### src/rtl/nco_seq_if.sv
// nco_seq_if: host/config and NCO-side signals of nco_wave_sequencer
//   master: host side (drives cfg_*, start, stop, req_valid, req_sel)
//   slave : sequencer side (drives req_ready, signal_out, nco_en, busy, seq_idx, done)
interface nco_seq_if #(
  parameter int SEL_W   = 3,
  parameter int DEPTH   = 8,
  parameter int DWELL_W = 16
);
  localparam int AW = $clog2(DEPTH);
  logic               cfg_we;
  logic [AW-1:0]      cfg_addr;
  logic [SEL_W-1:0]   cfg_sel;
  logic [DWELL_W-1:0] cfg_dwell;
  logic [AW:0]        cfg_len;
  logic               cfg_loop;
  logic               start;
  logic               stop;
  logic               req_valid;
  logic [SEL_W-1:0]   req_sel;
  logic               req_ready;
  logic [SEL_W-1:0]   signal_out;
  logic               nco_en;
  logic               busy;
  logic [AW-1:0]      seq_idx;
  logic               done;
  modport master (
    output cfg_we, cfg_addr, cfg_sel, cfg_dwell, cfg_len, cfg_loop, start, stop, req_valid, req_sel,
    input  req_ready, signal_out, nco_en, busy, seq_idx, done
  );
  modport slave (
    input  cfg_we, cfg_addr, cfg_sel, cfg_dwell, cfg_len, cfg_loop, start, stop, req_valid, req_sel,
    output req_ready, signal_out, nco_en, busy, seq_idx, done
  );
endinterface

### src/rtl/nco_wave_sequencer.sv
// nco_wave_sequencer: steps an NCO waveform select through a (select, dwell) table with a minimum hold per select
//   clk, resetn (async, active-low); bus: nco_seq_if.slave (table config, start/stop, override valid/ready, NCO outputs)
//   optional NCO_SEQ_PAUSE_EN: adds input pause, freezing the hold counter and override acceptance in RUN/OVR
module nco_wave_sequencer #(
  parameter int SEL_W    = 3,
  parameter int DEPTH    = 8,
  parameter int DWELL_W  = 16,
  parameter int MIN_HOLD = 32
) (
  input logic clk,
  input logic resetn,
`ifdef NCO_SEQ_PAUSE_EN
  input logic pause,
`endif
  nco_seq_if.slave bus
);
  localparam int AW = $clog2(DEPTH);
  localparam int LW = AW + 1;
  typedef enum logic [1:0] {IDLE, RUN, OVR} state_t;
  state_t state, state_d, ret, ret_d;
  logic [SEL_W-1:0]   tbl_sel [DEPTH];
  logic [DWELL_W-1:0] tbl_dw  [DEPTH];
  logic [DWELL_W-1:0] cnt, cnt_d;
  logic [SEL_W-1:0]   sig, sig_d;
  logic [AW-1:0]      idx, idx_d, nxt, nxt_d, adv;
  logic [LW-1:0]      len, len_d, inc;
  logic en, en_d, dn, dn_d, sp, sp_d, lp, lp_d, fin, fin_d;
  logic hold, zero, rdy, acc, last;
  function automatic logic [DWELL_W-1:0] eff(input logic [DWELL_W-1:0] d);
    return d < DWELL_W'(MIN_HOLD) ? DWELL_W'(MIN_HOLD) : d;
  endfunction
`ifdef NCO_SEQ_PAUSE_EN
  assign hold = pause & (state != IDLE);
`else
  assign hold = 1'b0;
`endif
  assign zero = cnt == '0;
  assign inc  = LW'(idx) + LW'(1);
  assign last = inc == len;
  assign adv  = last ? '0 : inc[AW-1:0];
  // a stop arriving on the cnt==0 cycle wins, so the request is not offered then
  assign rdy  = resetn & ~hold & (state == IDLE ? ~bus.start : state == RUN ? zero & ~sp & ~bus.stop : 1'b0);
  assign acc  = bus.req_valid & rdy;
  assign bus.req_ready  = rdy;
  assign bus.signal_out = sig;
  assign bus.nco_en     = en;
  assign bus.busy       = state != IDLE;
  assign bus.seq_idx    = idx;
  assign bus.done       = dn;
  always_comb begin
    state_d = state;
    ret_d   = ret;
    cnt_d   = (state == IDLE || hold) ? cnt : cnt - DWELL_W'(1);
    sig_d   = sig;
    en_d    = en;
    dn_d    = 1'b0;
    sp_d    = sp;
    lp_d    = lp;
    len_d   = len;
    idx_d   = idx;
    nxt_d   = nxt;
    fin_d   = fin;
    case (state)
      IDLE: begin
        if (bus.start && bus.cfg_len != '0) begin
          state_d = RUN;
          idx_d   = '0;
          sig_d   = tbl_sel[0];
          cnt_d   = eff(tbl_dw[0]) - DWELL_W'(1);
          en_d    = 1'b1;
          len_d   = bus.cfg_len > LW'(DEPTH) ? LW'(DEPTH) : bus.cfg_len;
          lp_d    = bus.cfg_loop;
          sp_d    = 1'b0;
        end else if (acc) begin
          state_d = OVR;
          sig_d   = bus.req_sel;
          cnt_d   = DWELL_W'(MIN_HOLD - 1);
          ret_d   = IDLE;
        end
      end
      RUN: begin
        sp_d = sp | bus.stop;
        if (zero && !hold) begin
          if (sp || bus.stop) begin
            state_d = IDLE;
            en_d    = 1'b0;
            dn_d    = 1'b1;
            sp_d    = 1'b0;
          end else if (acc) begin
            // remember where to resume, and whether the sequence had already run out
            state_d = OVR;
            sig_d   = bus.req_sel;
            cnt_d   = DWELL_W'(MIN_HOLD - 1);
            ret_d   = RUN;
            nxt_d   = adv;
            fin_d   = last & ~lp;
          end else if (last && !lp) begin
            state_d = IDLE;
            en_d    = 1'b0;
            dn_d    = 1'b1;
          end else begin
            idx_d = adv;
            sig_d = tbl_sel[adv];
            cnt_d = eff(tbl_dw[adv]) - DWELL_W'(1);
          end
        end
      end
      default: begin
        if (ret == RUN) sp_d = sp | bus.stop;
        if (zero && !hold) begin
          if (ret == IDLE) begin
            state_d = IDLE;
          end else if (sp || bus.stop || fin) begin
            state_d = IDLE;
            en_d    = 1'b0;
            dn_d    = 1'b1;
            sp_d    = 1'b0;
          end else begin
            state_d = RUN;
            idx_d   = nxt;
            sig_d   = tbl_sel[nxt];
            cnt_d   = eff(tbl_dw[nxt]) - DWELL_W'(1);
          end
        end
      end
    endcase
  end
  always_ff @(posedge clk or negedge resetn) begin
    if (!resetn) begin
      state <= IDLE;
      ret   <= IDLE;
      cnt   <= '0;
      sig   <= '0;
      en    <= 1'b0;
      dn    <= 1'b0;
      sp    <= 1'b0;
      lp    <= 1'b0;
      len   <= '0;
      idx   <= '0;
      nxt   <= '0;
      fin   <= 1'b0;
    end else begin
      state <= state_d;
      ret   <= ret_d;
      cnt   <= cnt_d;
      sig   <= sig_d;
      en    <= en_d;
      dn    <= dn_d;
      sp    <= sp_d;
      lp    <= lp_d;
      len   <= len_d;
      idx   <= idx_d;
      nxt   <= nxt_d;
      fin   <= fin_d;
    end
  end
  always_ff @(posedge clk or negedge resetn) begin
    if (!resetn) begin
      for (int i = 0; i < DEPTH; i++) begin
        tbl_sel[i] <= '0;
        tbl_dw[i]  <= '0;
      end
    end else if (bus.cfg_we && state == IDLE) begin
      tbl_sel[bus.cfg_addr] <= bus.cfg_sel;
      tbl_dw[bus.cfg_addr]  <= bus.cfg_dwell;
    end
  end
endmodule
### src/flat_wrapper.sv
// flat-port wrapper written by rule: the top's interface ports become plain ports
module nco_wave_sequencer_flat 
#(
  parameter int SEL_W    = 3,
  parameter int DEPTH    = 8,
  parameter int DWELL_W  = 16,
  parameter int MIN_HOLD = 32
)
  (clk, resetn, bus_cfg_we, bus_cfg_addr, bus_cfg_sel, bus_cfg_dwell, bus_cfg_len, bus_cfg_loop, bus_start, bus_stop, bus_req_valid, bus_req_sel, bus_req_ready, bus_signal_out, bus_nco_en, bus_busy, bus_seq_idx, bus_done);
  nco_seq_if #(.SEL_W(SEL_W), .DEPTH(DEPTH), .DWELL_W(DWELL_W)) bus_i ();
  input logic clk;
  input logic resetn;
  input wire logic [$bits(bus_i.cfg_we)-1:0] bus_cfg_we;
  input wire logic [$bits(bus_i.cfg_addr)-1:0] bus_cfg_addr;
  input wire logic [$bits(bus_i.cfg_sel)-1:0] bus_cfg_sel;
  input wire logic [$bits(bus_i.cfg_dwell)-1:0] bus_cfg_dwell;
  input wire logic [$bits(bus_i.cfg_len)-1:0] bus_cfg_len;
  input wire logic [$bits(bus_i.cfg_loop)-1:0] bus_cfg_loop;
  input wire logic [$bits(bus_i.start)-1:0] bus_start;
  input wire logic [$bits(bus_i.stop)-1:0] bus_stop;
  input wire logic [$bits(bus_i.req_valid)-1:0] bus_req_valid;
  input wire logic [$bits(bus_i.req_sel)-1:0] bus_req_sel;
  output wire logic [$bits(bus_i.req_ready)-1:0] bus_req_ready;
  output wire logic [$bits(bus_i.signal_out)-1:0] bus_signal_out;
  output wire logic [$bits(bus_i.nco_en)-1:0] bus_nco_en;
  output wire logic [$bits(bus_i.busy)-1:0] bus_busy;
  output wire logic [$bits(bus_i.seq_idx)-1:0] bus_seq_idx;
  output wire logic [$bits(bus_i.done)-1:0] bus_done;
  assign bus_i.cfg_we = bus_cfg_we;
  assign bus_i.cfg_addr = bus_cfg_addr;
  assign bus_i.cfg_sel = bus_cfg_sel;
  assign bus_i.cfg_dwell = bus_cfg_dwell;
  assign bus_i.cfg_len = bus_cfg_len;
  assign bus_i.cfg_loop = bus_cfg_loop;
  assign bus_i.start = bus_start;
  assign bus_i.stop = bus_stop;
  assign bus_i.req_valid = bus_req_valid;
  assign bus_i.req_sel = bus_req_sel;
  assign bus_req_ready = bus_i.req_ready;
  assign bus_signal_out = bus_i.signal_out;
  assign bus_nco_en = bus_i.nco_en;
  assign bus_busy = bus_i.busy;
  assign bus_seq_idx = bus_i.seq_idx;
  assign bus_done = bus_i.done;
  nco_wave_sequencer #(.SEL_W(SEL_W), .DEPTH(DEPTH), .DWELL_W(DWELL_W), .MIN_HOLD(MIN_HOLD)) u_core (.clk(clk), .resetn(resetn), .bus(bus_i));
endmodule
### config.mk
export PLATFORM = ihp-sg13g2
export DESIGN_NAME = nco_wave_sequencer_flat
export DESIGN_NICKNAME = d
export VERILOG_FILES = /design/src/rtl/nco_seq_if.sv /design/src/rtl/nco_wave_sequencer.sv /design/src/flat_wrapper.sv
export SDC_FILE = /design/constraint.sdc
export NUM_CORES = 1
export LEC_CHECK = 0
export ABC_AREA = 1
export BUFFER_PORTS_ARGS = -buffer_cell sg13g2_buf_2
export CAP_MARGIN = 0
export CORE_ASPECT_RATIO = 1.4
export CORE_MARGIN = 20
export CORE_UTILIZATION = 55
export CTS_CLUSTER_SIZE = 5
export DETAILED_ROUTE_END_ITERATION = 8
export HOLD_SLACK_MARGIN = 0.03
export PLACE_DENSITY = 0.74
export SLEW_MARGIN = 10
export SYNTH_ARGS = -nofsm -noshare
export SYNTH_HDL_FRONTEND = slang
export SYNTH_SLANG_ARGS = --single-unit
export TNS_END_PERCENT = 1
### constraint.sdc
create_clock -name clk -period 3.65 [get_ports clk]
set_input_delay 0 -clock clk [delete_from_list [all_inputs] [get_ports clk]]
set_output_delay 0 -clock clk [all_outputs]
set_load 0.05 [all_outputs]
==> flow_summary.toml, run 1 <==
[outcome]
status = "finished with violations"
violations = "fanout limit"

[cts]
cts_sinks = 189
clock_tree.root_cell = "buf_8"
cts_max_level = 5
clk_pin_slew_ns = 0.03
numCtsBuffers = 49
cts_tree = "done"
cts.repair.resized = 0
cts_buffer_depth = 3
clock_latency_ns = 0.39

[sta]
clock.fmax_ghz = 0.302
setup_viol = 0
min_period_over_period = 0.908
drv_fanout = 1
fin_ws_ns = 0.336
finalMaxSlewViolations = 0
setup_tns_ns = 0
skew_ns = 0.0198
rsz0062_at_grt = "false"
tightest_slew_ns = 0.504
hold_viol_final = 0
fin_crit_ns = 3.31
max_slew_margin = 0.799

[worst_setup_path]
end_kind = "register"
worst_setup_path_start_kind = "register"
critPathRequiredTime_ns = 3.91
critPathMaxFanout = 8
worst_path_most_repeated_cell = "nand2_1"
critPathArrivalTime_ns = 3.57
crit_slowest_cell = "dfrbpq_1"
ff2ff_path_depth = 30
critPathMaxStageDelay_ns = 0.25
crit_type = "reg -> reg"
reg2reg_slack_ns = 0.34

[pwr]
p_sw_w = 0.00457
p_leak_nw = 995
ir_worst_vdd_mv = 19.4
p_clk_frac = 0.164
comb_power_share = 0.436
intPower_w = 0.00736
pwr-share-seq = 0.399
swShare = 0.383
pwr_density_cell_nw_per_um2 = 477

[floorplan]
fp.dieW_um = 209
pin_count = 46
chipHeight_um = 277
taps = 0
core_area_sq_um = 39000
num_rows = 61
start_util = 0.567
dieArea_sq_um = 58000

[finish]
areaGrowthSynthToFinish_pct = 13.3
most-common-layout-cells = "341 x nand2_1, 312 x o21ai_1, 189 x dfrbpq_1"
layout.nets = 1958
antenna_cells = 0
drive_above_1_share = 0.0671
fillCellCount = 2151
final_area_sq_um = 25000
final_common_cell = "nand2_1"
fin_util = 0.642

[drt]
routed-via-count = 12700
drtPass1Iterations = 5
viasPerCell = 6.60
postRouteAntennaNets = 0
wl_per_cell_um = 26.9
routed_wl_um = 51800
drt_drc_violations_left = 0
drt_iter0_markers = 786

[synth]
ys_warn_count = 1
synth_fp_nets = 1747
syn-cell-area_sq_um = 22100
synth-seq-cells = 189
synth_area_leaders = "dfrbpq_1 42%, o21ai_1 13%, nand2_1 11%, a21oi_1 6.5%, nand3_1 4.9%"
yosysSeqAreaShare = 0.420
synth_top_cell_area_share = 0.420
post_synth_num_cell_types = 34
yosysTopAreaCell = "dfrbpq_1"
syn_inst = 1711
synthesis.area_per_instance_sq_um = 12.9

[global_routing]
antenna_found_initial = 0
grtUsageTotal = 0.118
grt_overflow_total = 0
grt_pass1_wl_um = 80800
grt_max_degree = 17
grt_pass1_vias = 12400

[place]
postPlaceCellArea_sq_um = 22800
io_buffers = 45
dp_slack_ns = 0.323
gp_congestion = 0.506
hpwlAfterDp_um = 40600

[worst_hold_path]
hold_path_class = "in -> reg"
whs_path_depth = 4

[run]
maxCapViolCount = 0
[critical path, delay by kind of cell (launching register included)]
| kind | cells | cell delay (ns) |
|---|---|---|
| DFF | 1 | 0.25 |
| buffers and inverters | 7 | 0.92 |
| and+or+nand+nor | 20 | 1.73 |
| AOI/OAI and AO/OA | 3 | 0.30 |
[Yosys cell counts, drive strengths merged]
cell type and count:
and2 6, mux2 4, a21o 7, nand3 118
nand2 352, inv 178, a21oi 161, nor3 14
or4 1, nand2b 44, nand3b 18, nor2b 14
a221oi 11, buf 113, o21ai 312, nor2 113
dfrbpq 189, a22oi 16, and3 1, xnor2 14
nor4 7, xor2 7, or2 2, nand4 9
[worst paths after layout]
check / endpoint / startpoint
max reg2reg: u_core.cnt[11]$_DFF_PN0_ / u_core.bus.seq_idx[1]$_DFFE_PN0P_
min: u_core.len[2]$_DFFE_PN0P_ / bus_start
min in group asynchronous: u_core.tbl_dw[4]$_DFFE_PN0P_ / resetn
max in group asynchronous: u_core.cnt[10]$_DFF_PN0_ / resetn
min reg2reg: u_core.tbl_dw[100]$_DFFE_PN0P_ / u_core.tbl_dw[100]$_DFFE_PN0P_
max: u_core.cnt[11]$_DFF_PN0_ / u_core.bus.seq_idx[1]$_DFFE_PN0P_
[state kept, by name, indices dropped and copies added, names as in the netlist, 2 cells and up]
register,flops
u_core.tbl_sel,24
u_core.tbl_dw,128
u_core.cnt,16
u_core.bus.signal_out,3
u_core.state,2
u_core.nxt,3
u_core.len,4
u_core.bus.seq_idx,3
[logic make-up (layout without fill, tap and decap cells)]
family / after synthesis / in the layout / share of synthesized area
muxes: 4 / 4 / 0.00329
and+or+nand+nor: 699 / 699 / 0.257
DFF: 189 / 189 / 0.420
buffers and inverters: 291 / 503 / 0.0921
xor gates and xnor gates: 21 / 21 / 0.0138
AOI/OAI and AO/OA: 507 / 507 / 0.214
[cell type report]
cell class              count  area (sq um)  share of cell area
clock inverters             3          16.3            0.000653
repair buffers            273          2470              0.0986
inverters                 178           976              0.0390
clock buffers              49          1500              0.0602
multi-input cells        1231         10800               0.431
flip-flops and latches    189          9260               0.370
[routing by layer]
metal / track usage / vias to the layer above / routed length [um]
Metal5: 0 / - / 110
Metal4: 0.00721 / 13 / 3500
Metal3: 0.186 / 518 / 23000
Metal2: 0.292 / 5909 / 25200
Metal1: - / 6250 / -
[metrics by stage]
step                      std cells  hold slack, ns  power, W
after floorplan                1711          0.0970   0.00844
after global placement         1825           0.180   0.00965
after detailed placement       1825           0.194   0.00978
after CTS                      1917          0.0567    0.0118
after global routing           1923          0.0449    0.0127
final                          1923          0.0809    0.0119
[power groups by stage]
stage | registers, W | logic [W] | clock network [W]
floorplan | 0.00456 | 0.00387 | 0
global placement | 0.00476 | 0.00489 | 0
detailed placement | 0.00477 | 0.00500 | 0
CTS | 0.00476 | 0.00507 | 0.00196
global route | 0.00484 | 0.00577 | 0.00205
finish | 0.00477 | 0.00521 | 0.00196
[repair_timing]
item | in CTS | in global routing
hold endpoints to repair | 163 | 0
setup endpoints to repair | 0 | 6
setup buffers | 0 | 6
hold buffers | 40 | 0
(Power assumes the default switching activity.)
==> run 2: changes to the inputs <==
CORE_UTILIZATION = 60   (was 55)
PLACE_DENSITY = 0.8   (was 0.74)
==> flow_summary.toml, run 2 (synthesis gave the netlist of run 1 again) <==
[outcome]
status = "finished with violations"
violations = "fanout limit"

[sta]
max_slew_margin = 0.785
setup_tns_ns = 0
rsz0062_at_grt = "false"
finalMaxSlewViolations = 0
fin_crit_ns = 3.35
setup_viol = 0
skew_ns = 0.0159
tightest_slew_ns = 0.538
drv_fanout = 1
clock.fmax_ghz = 0.298
min_period_over_period = 0.918
hold_viol_final = 0

[place]
hpwlAfterDp_um = 39700
dp.cells = 1817
io_buffers = 45
gp_congestion = 0.528
postPlaceCellArea_sq_um = 22700

[finish]
largest_reg_flops = 128
regMostFlops = "u_core.tbl_dw"
fillCellCount = 1802
final_common_cell = "nand2_1"
final_area_sq_um = 24900
most-common-layout-cells = "341 x nand2_1, 312 x o21ai_1, 189 x dfrbpq_1"
fin_util = 0.689
drive_above_1_share = 0.0645
layout.nets = 1943
reg_top3 = "u_core.tbl_dw x128, u_core.tbl_sel x24, u_core.cnt x16"
antenna_cells = 0
finalNonFillerCells = 1908
areaGrowthSynthToFinish_pct = 12.6

[floorplan]
num_rows = 59
taps = 0
start_util = 0.612
fp.dieW_um = 202
chipHeight_um = 267
pin_count = 46
dieArea_sq_um = 53900
core_area_sq_um = 36100

[pwr]
pwr_density_cell_nw_per_um2 = 479
ir_worst_vdd_mv = 14.6
p_leak_nw = 846
finalPower_w = 0.0119

[cts]
clk_pin_slew_ns = 0.03
cts_tree = "done"
clock_tree.root_cell = "buf_8"
cts.repair.resized = 0
numCtsBuffers = 49
cts_sinks = 189
cts_max_level = 5
cts_buffer_depth = 3
clock_latency_ns = 0.39

[worst_setup_path]
worst_setup_path_start_kind = "register"
end_kind = "register"
critPathMaxFanout = 8
crit_type = "reg -> reg"
critPathArrivalTime_ns = 3.61
critPathRequiredTime_ns = 3.91

[drt]
routed-via-count = 12800
drt_drc_violations_left = 0
routed_wl_um = 51200
drt_iter0_markers = 823
viasPerCell = 6.73
wl_per_cell_um = 26.8
postRouteAntennaNets = 0
drtPass1Iterations = 4

[global_routing]
grt_max_degree = 17
grt_pass1_wl_um = 79700
grt_overflow_total = 0
grt_pass1_vias = 12200
grtUsageTotal = 0.123
antenna_found_initial = 0

[worst_hold_path]
hold_path_class = "in -> reg"

[run]
maxCapViolCount = 0
## run 2: changes by cell type in the layout (fill, tap and decap cells not counted), sizes merged
cell and delta:
buf -13, dlygate4sd3 -2
## run 2: path summary, 6_finish.rpt
path	from	end	slack (ns)	cells past startpoint
worst max-delay path	u_core.bus.seq_idx[0]$_DFFE_PN0P_	u_core.cnt[13]$_DFF_PN0_	0.30	24
worst min-delay path	bus_stop	u_core.sp$_DFFE_PN0P_	0.06	6
worst max register to register	u_core.bus.seq_idx[0]$_DFFE_PN0P_	u_core.cnt[13]$_DFF_PN0_	0.30	24
worst min register to register	u_core.tbl_sel[19]$_DFFE_PN0P_	u_core.tbl_sel[19]$_DFFE_PN0P_	0.29	2
max in group asynchronous	resetn	u_core.tbl_dw[42]$_DFFE_PN0P_	1.82	9
min in group asynchronous	resetn	u_core.tbl_dw[37]$_DFFE_PN0P_	0.28	2
## run 2: per-layer routing
| metal | vias up | wire length (um) | track usage |
|---|---|---|---|
| Metal1 | 6212 | - | - |
| Metal2 | 5967 | 24900 | 0.311 |
| Metal3 | 651 | 22000 | 0.187 |
| Metal4 | 12 | 4220 | 0.0110 |
| Metal5 | - | 67 | 0 |
## run 2: critical path: stages, from the launching register on
cell      delay, ns
dfrbpq_1       0.28
nand3_1        0.18
nand2_1        0.12
nand2_1        0.06
nand2_1        0.04
nand3_1        0.28
nand2_2        0.18
buf_1          0.19
buf_1          0.22
nand2b_1       0.09
a21oi_1        0.09
nand2_1        0.06
nand2_1        0.07
nand3_1        0.10
nor2_1         0.10
nand2_2        0.13
o21ai_1        0.14
nand2_2        0.12
nor3_2         0.14
buf_1          0.20
nand3_1        0.14
nand2b_1       0.07
nand2_1        0.06
a21oi_1        0.11
o21ai_1        0.08
## run 2: final cells by class
class                   instances  area (sq um)  area share
inverters                     178           976      0.0393
clock buffers                  49          1500      0.0605
repair buffers                258          2320      0.0933
multi-input cells            1231         10800       0.434
clock inverters                 3          16.3    0.000657
flip-flops and latches        189          9260       0.373
## run 2: what timing repair did
action,CTS,global route
setup endpoints to repair,0,2
endpoints found under the hold margin,163,0
setup buffers,0,1
hold buffers,38,0
## run 2: power breakdown
part / switching, W / internal [W]
clock: 0.000653 / 0.00130
combinational: 0.00333 / 0.00183
sequential: 0.000588 / 0.00419
total: 0.00457 / 0.00733
## run 2: metrics by stage
step                      worst slack, ns  hold slack (ns)
after floorplan                     0.980           0.0970
after global placement              0.443            0.176
after detailed placement            0.373            0.178
after CTS                           0.366           0.0345
after global routing              0.00744           0.0458
final                               0.298           0.0624
==> run 3: changes to the inputs <==
CORE_UTILIZATION = 38   (was 60)
PLACE_DENSITY = 0.5   (was 0.8)
==> flow_summary.toml, run 3 (synthesis gave the netlist of run 1 again) <==
[outcome]
violations = "fanout limit"
status = "finished with violations"

[pwr]
pwr_density_cell_nw_per_um2 = 502
p_sw_w = 0.00479
p_leak_nw = 2080
swShare = 0.375
comb_power_share = 0.411
ir_worst_vdd_mv = 8.28
intPower_w = 0.00797
pwr-share-seq = 0.375
p_clk_frac = 0.214

[finish]
final_common_cell = "nand2_1"
regMostFlops = "u_core.tbl_dw"
reg_top3 = "u_core.tbl_dw x128, u_core.tbl_sel x24, u_core.cnt x16"
largest_reg_flops = 128
layout.nets = 1936
finalNonFillerCells = 1901
antenna_cells = 0
most-common-layout-cells = "341 x nand2_1, 312 x o21ai_1, 189 x dfrbpq_1"
areaGrowthSynthToFinish_pct = 15.2
drive_above_1_share = 0.0679

[sta]
rsz0062_at_grt = "false"
fin_crit_ns = 3.31
setup_viol = 0
setup_tns_ns = 0
min_period_over_period = 0.908
skew_ns = 0.0125
tightest_slew_ns = 0.595
finalMaxSlewViolations = 0
max_slew_margin = 0.763
hold_viol_final = 0
drv_fanout = 1
clock.fmax_ghz = 0.302

[worst_setup_path]
worst_setup_path_start_kind = "register"
critPathBufInv = 7
crit_slowest_cell = "nand3_1"
cp_top_family = "simple AND/OR/NAND/NOR gates"
end_kind = "register"
critPathMaxFanout = 8
critPathMaxStageDelay_ns = 0.25
critPathRequiredTime_ns = 3.82
critPathArrivalTime_ns = 3.48
crit_type = "reg -> reg"
worst_path_most_repeated_cell = "nand2_1"

[run]
maxCapViolCount = 0

[cts]
cts.repair.resized = 0
clock_tree.root_cell = "buf_16"
cts_max_level = 5
numCtsBuffers = 49
clock_latency_ns = 0.30
cts_tree = "done"
cts_sinks = 189
clk_pin_slew_ns = 0.02
cts_buffer_depth = 3

[global_routing]
antenna_found_initial = 0
grt_max_degree = 17
grt_pass1_wl_um = 86600
grtUsageTotal = 0.0964
grt_overflow_total = 0
grt_pass1_vias = 12100

[place]
io_buffers = 45
dp.cells = 1820
gp_congestion = 0.480
hpwlAfterDp_um = 46300

[floorplan]
start_util = 0.388
core_area_sq_um = 56900
fp.dieW_um = 244
taps = 0
chipHeight_um = 325
dieArea_sq_um = 79200
pin_count = 46
num_rows = 74

[worst_hold_path]
hold_path_class = "in -> reg"

[drt]
viasPerCell = 6.49
drtPass1Iterations = 4
drt_iter0_markers = 670
routed_wl_um = 57800
drt_drc_violations_left = 0
postRouteAntennaNets = 0
wl_per_cell_um = 30.4
routed-via-count = 12300
-- run 3: cell count changes in the layout (fill, tap and decap cells not counted), sizes merged --
cell and delta:
dlygate4sd3 -11, buf +4
-- run 3: final cells by class --
type / instances / area [sq um]
fill: 3641 / 31500
multi-input combinational: 1231 / 10800
sequential: 189 / 9260
clock buffer: 49 / 2220
timing repair buffer: 251 / 2170
inverter: 178 / 976
clock inverter: 3 / 16.3
-- run 3: metal layers --
layer	routed length, um	GRT usage	share of wire
Metal5	2	0	0.000035
Metal2	30800	0.244	0.53
Metal3	24700	0.150	0.43
Metal4	2360	0	0.041
-- run 3: stage by stage --
step	cell area, sq um	worst slack, ns	hold WS (ns)	utilization	power [W]
2_1_floorplan	22100	0.980	0.0970	-	0.00844
3_3_place_gp	22700	0.340	0.184	0.399	0.00997
3_5_place_dp	22700	0.360	0.183	0.399	0.00999
4_1_cts	25400	0.345	0.0310	0.446	0.0128
5_1_grt	25400	0.0135	0.0409	0.447	0.0136
6_report	25400	0.337	0.0511	0.447	0.0128
-- run 3: power by group through the flow --
stage / clock network, W / registers (W) / logic [W]
6_report: 0.00274 / 0.00478 / 0.00524
5_1_grt: 0.00285 / 0.00488 / 0.00590
4_1_cts: 0.00276 / 0.00479 / 0.00523
3_5_place_dp: 0 / 0.00481 / 0.00519
3_3_place_gp: 0 / 0.00480 / 0.00517
2_1_floorplan: 0 / 0.00456 / 0.00387
-- run 3: what timing repair did --
action	in CTS	in global routing
setup buffers	0	2
hold buffers	27	0
endpoints found under the hold margin	123	0
endpoints found under the setup margin	0	1
-- run 3: tightest hold or removal path, delay by kind of cell --
| family | cells | cell delay (ns) |
|---|---|---|
| compound gates | 1 | 0.10 |
| buf+inv | 2 | 0.21 |
-- run 3: final timing paths --
check                                            endpoint  slack [ns]  cells past startpoint                            from
setup / recovery                 u_core.cnt[15]$_DFF_PN0_        0.34                     27       u_core.nxt[2]$_DFFE_PN0P_
min in group asynchronous   u_core.tbl_dw[64]$_DFFE_PN0P_        0.22                      2                          resetn
max in group asynchronous  u_core.tbl_dw[124]$_DFFE_PN0P_        2.35                      6                          resetn
setup reg to reg                 u_core.cnt[15]$_DFF_PN0_        0.34                     27       u_core.nxt[2]$_DFFE_PN0P_
hold / removal              u_core.tbl_dw[12]$_DFFE_PN0P_        0.05                      3               bus_cfg_dwell[12]
hold reg to reg            u_core.tbl_sel[15]$_DFFE_PN0P_        0.28                      2  u_core.tbl_sel[15]$_DFFE_PN0P_
